<file path="config.mk">
export PLATFORM = asap7
export DESIGN_NAME = ctrl_sequencer
export DESIGN_NICKNAME = d
export VERILOG_FILES = /design/src/rtl/ctrl_sequencer.sv
export SDC_FILE = /design/constraint.sdc
export NUM_CORES = 1
export LEC_CHECK = 0
export BUFFER_PORTS_ARGS = -buffer_cell BUFx3_ASAP7_75t_R
export CORE_MARGIN = 1.2
export CORE_UTILIZATION = 41
export CORNER = TC
export DETAILED_ROUTE_END_ITERATION = 16
export PLACE_DENSITY = 0.8
export RECOVER_POWER = 50
export SLEW_MARGIN = 20
export SYNTH_ARGS = -nofsm -noshare
export SYNTH_HDL_FRONTEND = slang
export SYNTH_SLANG_ARGS = --single-unit
</file>
<file path="constraint.sdc">
# times in ps, capacitances in fF
create_clock -name clk_i -period 270 [get_ports clk_i]
set_input_delay 0 -clock clk_i [delete_from_list [all_inputs] [get_ports clk_i]]
set_output_delay 0 -clock clk_i [all_outputs]
set_load 3 [all_outputs]
</file>
<file path="src/rtl/ctrl_sequencer.sv">
// ctrl_sequencer: multi-cycle FETCH/DECODE/EXEC control sequencer for the accumulator CPU.
//
// Handles the instruction-fetch handshake and the data-memory write handshake. It keeps a
// bounded data-stack pointer and traps overflow, underflow and illegal opcodes into HALT.
//
// Optional feature: define CTRL_SEQ_PERF_CNT_EN to build the 32-bit retired-instruction
// counter. When it is undefined, instr_count_o is tied to 0.
//
// Opcodes: 0 NOP, 1 LOAD, 2 SET, 3 ADD, 4 MULT, 5 JNZ, 6 JZ, 7 JMP,
//          8 PUSH, 9 POP, 10 SADD, 11 SMLT. Opcodes 12 and above are illegal.
//
// Ports:
//   clk_i, rst_ni        clock (rising edge) and asynchronous active-low reset
//   start_i              leave IDLE/HALT and begin fetching
//   instr_valid_i        instruction memory presents opcode_i this cycle
//   opcode_i             fetched opcode
//   acc_i                signed accumulator value (for the JNZ/JZ tests)
//   mem_ready_i          data memory accepted the write
//   fetch_req_o          request the next instruction
//   pc_inc_o, pc_load_o  advance the PC / load the jump target (mutually exclusive pulses)
//   alu_op_o, acc_load_o ALU operation select and accumulator capture (EXEC only)
//   mem_wr_o             data-memory write strobe
//   data_sp_push_o/pop_o stack push/pop pulses
//   stack_addr_o, sp_o   stack slot address for push/pop; current stack depth
//   halted_o, fault_o    HALT indicator; 0 none, 1 illegal, 2 overflow, 3 underflow
//   instr_count_o        retired-instruction count
module ctrl_sequencer #(
  parameter int unsigned DATA_WIDTH   = 32,
  parameter int unsigned OPCODE_WIDTH = 4,
  parameter int unsigned ALU_OP_WIDTH = 3,
  parameter int unsigned STACK_DEPTH  = 16,
  parameter int unsigned SP_WIDTH     = $clog2(STACK_DEPTH + 1)
) (
  input  logic                          clk_i,
  input  logic                          rst_ni,
  input  logic                          start_i,
  input  logic                          instr_valid_i,
  input  logic [OPCODE_WIDTH-1:0]       opcode_i,
  input  logic signed [DATA_WIDTH-1:0]  acc_i,
  input  logic                          mem_ready_i,
  output logic                          fetch_req_o,
  output logic                          pc_inc_o,
  output logic                          pc_load_o,
  output logic [ALU_OP_WIDTH-1:0]       alu_op_o,
  output logic                          acc_load_o,
  output logic                          mem_wr_o,
  output logic                          data_sp_push_o,
  output logic                          data_sp_pop_o,
  output logic [SP_WIDTH-1:0]           stack_addr_o,
  output logic [SP_WIDTH-1:0]           sp_o,
  output logic                          halted_o,
  output logic [1:0]                    fault_o,
  output logic [31:0]                   instr_count_o
);

  localparam logic [OPCODE_WIDTH-1:0] OpNop     = OPCODE_WIDTH'(0);
  localparam logic [OPCODE_WIDTH-1:0] OpLoad    = OPCODE_WIDTH'(1);
  localparam logic [OPCODE_WIDTH-1:0] OpSet     = OPCODE_WIDTH'(2);
  localparam logic [OPCODE_WIDTH-1:0] OpAdd     = OPCODE_WIDTH'(3);
  localparam logic [OPCODE_WIDTH-1:0] OpMult    = OPCODE_WIDTH'(4);
  localparam logic [OPCODE_WIDTH-1:0] OpJnz     = OPCODE_WIDTH'(5);
  localparam logic [OPCODE_WIDTH-1:0] OpJz      = OPCODE_WIDTH'(6);
  localparam logic [OPCODE_WIDTH-1:0] OpJmp     = OPCODE_WIDTH'(7);
  localparam logic [OPCODE_WIDTH-1:0] OpPush    = OPCODE_WIDTH'(8);
  localparam logic [OPCODE_WIDTH-1:0] OpPop     = OPCODE_WIDTH'(9);
  localparam logic [OPCODE_WIDTH-1:0] OpSadd    = OPCODE_WIDTH'(10);
  localparam logic [OPCODE_WIDTH-1:0] OpSmlt    = OPCODE_WIDTH'(11);
  localparam logic [OPCODE_WIDTH-1:0] OpIllegal = OPCODE_WIDTH'(12);

  localparam logic [1:0] FaultNone      = 2'd0;
  localparam logic [1:0] FaultIllegal   = 2'd1;
  localparam logic [1:0] FaultOverflow  = 2'd2;
  localparam logic [1:0] FaultUnderflow = 2'd3;

  typedef enum logic [2:0] {StIdle, StFetch, StDecode, StExec, StHalt} state_e;

  state_e                  state_q, state_d;
  logic [OPCODE_WIDTH-1:0] ir_q, ir_d;
  logic [SP_WIDTH-1:0]     sp_q, sp_d;
  logic [1:0]              fault_q, fault_d;
  logic                    retire;
  logic                    exec_done;
  logic                    is_stack_pop;

  always_ff @(posedge clk_i or negedge rst_ni) begin
    if (!rst_ni) begin
      state_q <= StIdle;
      ir_q    <= '0;
      sp_q    <= '0;
      fault_q <= FaultNone;
    end else begin
      state_q <= state_d;
      ir_q    <= ir_d;
      sp_q    <= sp_d;
      fault_q <= fault_d;
    end
  end

  assign is_stack_pop = (ir_q == OpPop) || (ir_q == OpSadd) || (ir_q == OpSmlt);

  always_comb begin
    state_d        = state_q;
    ir_d           = ir_q;
    sp_d           = sp_q;
    fault_d        = fault_q;
    retire         = 1'b0;
    exec_done      = 1'b0;
    fetch_req_o    = 1'b0;
    pc_inc_o       = 1'b0;
    pc_load_o      = 1'b0;
    alu_op_o       = '0;
    acc_load_o     = 1'b0;
    mem_wr_o       = 1'b0;
    data_sp_push_o = 1'b0;
    data_sp_pop_o  = 1'b0;
    stack_addr_o   = '0;
    halted_o       = 1'b0;

    unique case (state_q)
      StIdle: begin
        if (start_i) state_d = StFetch;
      end
      StFetch: begin
        fetch_req_o = 1'b1;
        if (instr_valid_i) begin
          ir_d    = opcode_i;
          state_d = StDecode;
        end
      end
      StDecode: begin
        // Faults are resolved here so EXEC never has to back out a stack update.
        if (ir_q >= OpIllegal) begin
          fault_d = FaultIllegal;
          state_d = StHalt;
        end else if ((ir_q == OpPush) && (sp_q == SP_WIDTH'(STACK_DEPTH))) begin
          fault_d = FaultOverflow;
          state_d = StHalt;
        end else if (is_stack_pop && (sp_q == '0)) begin
          fault_d = FaultUnderflow;
          state_d = StHalt;
        end else if (ir_q == OpNop) begin
          state_d = StHalt;
        end else begin
          state_d = StExec;
        end
      end
      StExec: begin
        exec_done = 1'b1;
        case (ir_q)
          OpLoad: begin
            alu_op_o   = ALU_OP_WIDTH'(1);
            acc_load_o = 1'b1;
          end
          OpSet: begin
            mem_wr_o  = 1'b1;
            exec_done = mem_ready_i;
          end
          OpAdd: begin
            alu_op_o   = ALU_OP_WIDTH'(2);
            acc_load_o = 1'b1;
          end
          OpMult: begin
            alu_op_o   = ALU_OP_WIDTH'(3);
            acc_load_o = 1'b1;
          end
          OpJnz:   pc_load_o = (acc_i != '0);
          OpJz:    pc_load_o = (acc_i == '0);
          OpJmp:   pc_load_o = 1'b1;
          OpPush: begin
            mem_wr_o       = 1'b1;
            stack_addr_o   = sp_q;
            exec_done      = mem_ready_i;
            data_sp_push_o = mem_ready_i;
            if (mem_ready_i) sp_d = sp_q + SP_WIDTH'(1);
          end
          OpPop, OpSadd, OpSmlt: begin
            alu_op_o      = (ir_q == OpPop)  ? ALU_OP_WIDTH'(1) :
                            (ir_q == OpSadd) ? ALU_OP_WIDTH'(2) : ALU_OP_WIDTH'(3);
            acc_load_o    = 1'b1;
            data_sp_pop_o = 1'b1;
            stack_addr_o  = sp_q - SP_WIDTH'(1);
            sp_d          = sp_q - SP_WIDTH'(1);
          end
          default: ;
        endcase
        if (exec_done) begin
          pc_inc_o = !pc_load_o;
          retire   = 1'b1;
          state_d  = StFetch;
        end
      end
      StHalt: begin
        halted_o = 1'b1;
        if (start_i) begin
          fault_d = FaultNone;
          state_d = StFetch;
        end
      end
      default: state_d = StIdle;
    endcase
  end

  assign sp_o    = sp_q;
  assign fault_o = fault_q;

`ifdef CTRL_SEQ_PERF_CNT_EN
  logic [31:0] instr_count_q;

  always_ff @(posedge clk_i or negedge rst_ni) begin
    if (!rst_ni) begin
      instr_count_q <= '0;
    end else if (retire) begin
      instr_count_q <= instr_count_q + 32'd1;
    end
  end

  assign instr_count_o = instr_count_q;
`else
  logic unused_retire;
  assign unused_retire = retire;
  assign instr_count_o = '0;
`endif

endmodule

</file>
==> results of run 1 <==
worst max path at each step:
stage | startpoint | to
final | ir_q[1] | pc_load_o
after global routing | ir_q[1] | pc_inc_o
after CTS | ir_q[1] | pc_load_o
after detailed placement | ir_q[1] | state_q[1]
after global placement | ir_q[1] | state_q[1]
after floorplan | ir_q[0] | sp_o[3]
flip-flops by register name, indices dropped and copies added (netlist names):
name and count:
sp_o 5, ir_q 4, state_q 3, fault_o 2
per-stage QoR:
step | instance area, sq um | hold slack, ps | setup TNS (ps) | util | worst slack, ps
6_report | 30.4 | 0.785 | 0 | 0.636 | 1.50
5_1_grt | 30.4 | 0.0158 | -15.6 | 0.636 | -8.68
4_1_cts | 30.0 | 0.125 | -2.91 | 0.628 | -1.73
3_5_place_dp | 27.9 | 2.00 | 0 | 0.584 | 15.8
3_3_place_gp | 27.9 | 2.23 | 0 | 0.584 | 20.0
2_1_floorplan | 22.9 | -21.2 | -2.19 | - | -2.19
timing repair:
| action | CTS | global route |
|---|---|---|
| setup buffers | 5 | 3 |
| endpoints found under the setup margin | 5 | 10 |
| endpoints found under the hold margin | 18 | 0 |
| resized for setup | 5 | 5 |
| hold buffers | 14 | 0 |
| pin swaps | 4 | 4 |
cell type report:
| cell class | instances | area (sq um) |
|---|---|---|
| fillers | 289 | 17.4 |
| multi-input cells | 108 | 11.7 |
| repair buffers | 98 | 8.54 |
| flip-flops and latches | 14 | 5.31 |
| tie cells | 47 | 2.06 |
| well taps | 50 | 1.46 |
| inverters | 19 | 0.860 |
| clock buffers | 4 | 0.394 |
worst max-delay path, stage by stage, from the launching register on:
cell                     delay, ps
DFFASRHQNx1_ASAP7_75t_R         71
BUFx3_ASAP7_75t_R               30
INVx2_ASAP7_75t_R               10
OR5x1_ASAP7_75t_R               36
OA211x2_ASAP7_75t_R             40
AND2x4_ASAP7_75t_R              21
BUFx6f_ASAP7_75t_R              17
per-layer routing:
metal  share of wire  global-route usage  up-vias
M1                 -                   -      753
M2              0.30               0.118      936
M3              0.44               0.133      143
M4              0.17              0.0548       45
M5             0.082              0.0370        0
M6                 0                   0        0
M7                 0                   0        -
synth_stat cells (all sizes together):
master     number  area share
TIELO           1      0.0021
INV            19       0.040
OR4             8       0.039
AND3           12       0.050
XOR2            1      0.0076
OR3             2      0.0083
OA211           8       0.045
OAI22           1      0.0070
TIEHI           1      0.0021
AO221           1      0.0070
OAI21           1      0.0056
AND2           11       0.049
OR2             7       0.029
AO32            3       0.017
BUF            42        0.16
AND4            5       0.024
DFFASRHQN      14        0.25
AO21            7       0.029
OA21            6       0.029
OR5             2       0.011
AND5            1      0.0056
NOR2           15       0.063
XNOR2           9       0.070
AO22            1      0.0063
AOI21           2       0.011
NOR3            3       0.023
NAND2           2       0.011
power breakdown:
part,internal (mW),switching (mW),total (mW)
clock,0.0238,0.0208,0.0446
combinational,0.262,0.241,0.503
sequential,0.100,0.0252,0.125
total,0.386,0.287,0.673
placed cells by master (no fill, tap or decap), types with 2 or more instances in the layout:
cell and count:
AND2x2_ASAP7_75t_R 8, AND2x4_ASAP7_75t_R 3, AND3x1_ASAP7_75t_R 9, AND3x2_ASAP7_75t_R 2, AND4x1_ASAP7_75t_R 5, AO21x1_ASAP7_75t_R 7
AO32x1_ASAP7_75t_R 3, AOI21x1_ASAP7_75t_R 2, BUFx2_ASAP7_75t_R 21, BUFx3_ASAP7_75t_R 76, BUFx6f_ASAP7_75t_R 4, DFFASRHQNx1_ASAP7_75t_R 14
INVx1_ASAP7_75t_R 17, INVx2_ASAP7_75t_R 2, NOR2x1_ASAP7_75t_R 15, NOR3x1_ASAP7_75t_R 3, OA211x2_ASAP7_75t_R 8, OA21x2_ASAP7_75t_R 6
OR2x2_ASAP7_75t_R 7, OR3x1_ASAP7_75t_R 2, OR4x1_ASAP7_75t_R 8, OR5x1_ASAP7_75t_R 2, TIEHIx1_ASAP7_75t_R 14, TIELOx1_ASAP7_75t_R 33
XNOR2x1_ASAP7_75t_R 2, XNOR2x2_ASAP7_75t_R 7
kinds of logic after synthesis:
kind of cell	Yosys count	synth area share
AOI/OAI and AO/OA	30	0.156
other	2	0.00417
buffers and inverters	61	0.195
DFF	14	0.253
xor gates and xnor gates	10	0.0779
and+or+nand+nor	68	0.313
==> results.md, run 1 <==
* End of the worst register-to-register path: state_q[1]
* Clock transition at the registers of the reported paths at 26 ps
* M3 wirelength from detailed routing at between 200 and 250 um
* Outcome: finished clean
* Antenna fix cells at 0
* Number of standard cells in the layout, taps in and fillers out at 340
* Total number of H-tree levels at 1
* Peak supply drop at a little under 5 mV
* Max-Slew Margin vs Limit at 0.798
* Reported max-cap violation count at 0
* Via density per instance at 5.52
* Reg2Reg Launch Point: ir_q[1]
* Number of hold-slack violations in the final timing report at 0
* Number of cells traversed by the worst register-to-register path at 7
* Clock Latency Late Sink at 43 ps
* Type of the most critical hold path: in -> reg
* Count of clock tree sinks at 14
* Drc violations at 0
* Destination of the worst hold path: ir_q[3]
* Worst-margin pin slew at 64.7 ps
* TritonCTS clock tree: done
* Iter 0 DRT Violations at 18
* Proportion of synthesized chip area in sequential cells at 0.253
* Number of CTS-inserted buffers at 3
* Initial DRT Pass Iterations at 2
* GP Congestion at 0.524
* Final Total Pwr at 673 uW
* Required time at the endpoint of the critical path at 270 ps
* HPWL Detailed at 439 um
* Die Y at 9.55 um
* Max clock buf depth at 2
* Static leakage power at between 20 and 30 nW
* Total routing resource utilization after global routing at 0.0695
* Arrival time reported for the critical path endpoint at 269 ps
* Final clock skew at 3.19 ps
* Final worst path period share at 0.994
* Standard-cell rows at 25
* Mean Syn Cell Area at 0.113 sq um
* Minimum clock period at 269 ps
* Detailed-routing wirelength on M2 at 159 um
* Category of the worst setup path capture point: output port
* Total routed wirelength at 525 um
* Starting density of the core at 0.439
* Vias at about 1900
* Number of nets in the layout at 332
* IO Port Bufs at slightly above 60
* Synth-to-Final Area Change at 44.8%
* Number of cells on the worst hold path at 3
* Flops & latches, synth at 14
* Placed instance count at 315
* Number of warnings issued by yosys at 1
* Wire length of the first global-routing pass at about 800 um
* Final setup violating endpoints at 0
* Congestion Overflow GR at 0
* Fraction of final layout cells sized beyond drive strength 1 at 0.510
* Core box area at about 48 sq um
* FMAX at 3.72 GHz
* Crit path max fanout at 5
* Via count of the first global-routing pass at 1846
* Mean routed wirelength per cell at around 1.5 um
* Mapped Area at 21.0 sq um
* M4 wirelength from detailed routing at 90 um
* Die W at 9.55 um
* Startpoint types: register
* Number of top-level pins at 96
* Gate count of the mapped netlist at 185
* Clock root cell: BUFx2_ASAP7_75t_R
* Start point of the worst hold path: instr_valid_i
* Unrepaired setup endpoints after global routing: true
* Pin count of the biggest net entering global routing at 15
* Ratio of total power to cell area at 22200 nW/um^2
* Setup slack, reg-to-reg at roughly 6.0 ps
* Number of distinct standard cells referenced by the synthesized netlist at 32
* Overall die area at 91.2 sq um
* Worst setup path category: reg -> out
* Remaining number of nets flagged by the antenna check after routing at 0
* Max Transition Viols Final at 0
Note: power is estimated with default switching activity, not from simulation.
==> inputs of run 2 (changes only) <==
--- a/config.mk
+++ b/config.mk
@@ -9,9 +9,10 @@
 export CORE_MARGIN = 1.2
 export CORE_UTILIZATION = 41
 export CORNER = TC
+export CTS_CLUSTER_DIAMETER = 20
 export DETAILED_ROUTE_END_ITERATION = 16
 export PLACE_DENSITY = 0.8
-export RECOVER_POWER = 50
+export RECOVER_POWER = 25
 export SLEW_MARGIN = 20
 export SYNTH_ARGS = -nofsm -noshare
 export SYNTH_HDL_FRONTEND = slang
==> run 2 against run 1 <==
Net effect: first-iteration DRC count unchanged; wire length rose by 0.19%; worst hold slack did not move.
==> results.md, run 2 (same netlist as run 1, synthesis figures left out) <==
* Outcome: finished clean
* Total number of H-tree levels at 1
* Ratio of total power to cell area at 22200 nW/um^2
* Synth-to-Final Area Change at 45.0%
* Start point of the worst hold path: instr_valid_i
* Type of the most critical hold path: in -> reg
* GP Congestion at 0.524
* Number of standard cells in the layout, taps in and fillers out at 340
* Starting density of the core at 0.439
* Clock Latency Late Sink at 43 ps
* Critical Path Slowest Stage Cell: DFFASRHQNx1_ASAP7_75t_R
* Overall die area at 91.2 sq um
* Mean routed wirelength per cell at 1.55 um
* Wire length of the first global-routing pass at about 800 um
* Reported max-cap violation count at 0
* Via count of the first global-routing pass at approximately 1800
* HPWL Detailed at 439 um
* Vias at 1870
* Worst setup path category: reg -> out
* Final setup violating endpoints at 0
* Fraction of final layout cells sized beyond drive strength 1 at 0.510
* Core box area at 47.7 sq um
* Number of cells traversed by the worst register-to-register path at 7
* Die W at between 9 and 10 um
* Antenna fix cells at 0
* TritonCTS clock tree: done
* End of the worst register-to-register path: state_q[1]
* Crit path max fanout at 5
* Static leakage power at 25.4 nW
* Clock transition at the registers of the reported paths at 26 ps
* Clock root cell: BUFx2_ASAP7_75t_R
* Max clock buf depth at 2
* Worst-margin pin slew at 63.2 ps
* Commonest cells after routing, fill and taps aside: BUFx3_ASAP7_75t_R, TIELOx1_ASAP7_75t_R, BUFx2_ASAP7_75t_R
* Arrival time reported for the critical path endpoint at 269 ps
* Final critical-path setup slack at 1.50 ps
* Number of CTS-inserted buffers at 3
* Destination of the worst hold path: ir_q[3]
* Number of hold-slack violations in the final timing report at 0
* Pin count of the biggest net entering global routing at 15
* Congestion Overflow GR at 0
* Via density per instance at 5.50
* Standard-cell rows at 25
* Number of nets in the layout at 332
* Family with the most delay on the worst path: flip-flops
* Worst slack, placed at 15.8 ps
* Fin util at 0.637
* Die Y at 9.55 um
* Category of the worst setup path capture point: output port
* Required time at the endpoint of the critical path at 270 ps
* Total routing resource utilization after global routing at 0.0695
* Final clock skew at 3.22 ps
* Iter 0 DRT Violations at 18
* Max Transition Viols Final at 0
* Peak supply drop at roughly 5 mV
* IO Port Bufs at 62
* Remaining number of nets flagged by the antenna check after routing at 0
* Number of flip-flops under the largest register name at 5
* Count of clock tree sinks at 14
* Post-Route Setup TNS at 0 ps
* Number of cells on the worst hold path at 3
* Initial DRT Pass Iterations at 2
* Total routed wirelength at about 530 um
* Startpoint types: register
* Drc violations at 0
* Setup slack, reg-to-reg at between 6 and 7 ps
* Unrepaired setup endpoints after global routing: true
* Reg2Reg Launch Point: ir_q[1]
* Number of top-level pins at 96
* FMAX at 3.72 GHz
* Critical path cell sequence: BUFx3, INVx2, OR5x1, OA211x2, AND2x4, BUFx6f
* Commonest non-fill, non-tap cell in the layout: BUFx3_ASAP7_75t_R
* Placed instance count at 315
* Largest incremental delay on the critical path at around 70 ps
* Max-Slew Margin vs Limit at 0.803
* Final worst path period share at 0.994
* Crit path buf inv count at 3
* Minimum clock period at 269 ps
run 2: per-layer routing:
metal | vias to the layer above | share of wire | global-route usage | wire length [um]
M1 | 753 | - | - | -
M2 | 931 | 0.30 | 0.118 | 159
M3 | 141 | 0.44 | 0.133 | 233
M4 | 45 | 0.17 | 0.0548 | 89
M5 | 0 | 0.082 | 0.0370 | 43
M6 | 0 | 0 | 0 | 0
M7 | - | 0 | 0 | 0
run 2: final cells by class:
class	instances	area [sq um]
Fill cell	287	17.4
Multi-Input combinational cell	108	11.7
Timing Repair Buffer	98	8.59
Sequential cell	14	5.31
Tie cell	47	2.06
Tap cell	50	1.46
Inverter	19	0.860
Clock buffer	4	0.394
run 2: timing repair:
action | in CTS | in global routing
setup endpoints to repair | 5 | 10
resized for setup | 5 | 5
setup buffers | 5 | 3
hold buffers | 14 | 0
endpoints found under the hold margin | 18 | 0
pin swaps | 4 | 4
run 2: worst max path at each step:
stage                       start          to  slack (ps)  cells after the start
after floorplan           ir_q[0]     sp_o[3]          -2                      6
after global placement    ir_q[1]  state_q[1]          20                      6
after detailed placement  ir_q[1]  state_q[1]          16                      6
after CTS                 ir_q[1]   pc_load_o          -2                      6
after global routing      ir_q[1]    pc_inc_o          -9                      7
final                     ir_q[1]   pc_load_o           1                      6
run 2: worst reg2reg max path, stage by stage (launching register included):
cell and delay (ps):
DFFASRHQNx1_ASAP7_75t_R 73, NAND2x2_ASAP7_75t_R 25, BUFx6f_ASAP7_75t_R 21, BUFx3_ASAP7_75t_R 21, XNOR2x2_ASAP7_75t_R 36, AND3x1_ASAP7_75t_R 23, NOR3x1_ASAP7_75t_R 24, AO32x1_ASAP7_75t_R 27
run 2: where the power goes:
| part | internal, mW | switching [mW] |
|---|---|---|
| Sequential | 0.100 | 0.0252 |
| Combinational | 0.264 | 0.241 |
| Clock | 0.0238 | 0.0209 |
| Total | 0.388 | 0.287 |
run 2: stage by stage:
| step | hold WS (ps) | instance area, sq um | power (mW) |
|---|---|---|---|
| after floorplan | -21.2 | 22.9 | 0.474 |
| after global placement | 2.23 | 27.9 | 0.574 |
| after detailed placement | 2.00 | 27.9 | 0.578 |
| after CTS | 0.125 | 30.0 | 0.659 |
| after global routing | 0.0158 | 30.4 | 0.703 |
| final | 0.785 | 30.4 | 0.675 |
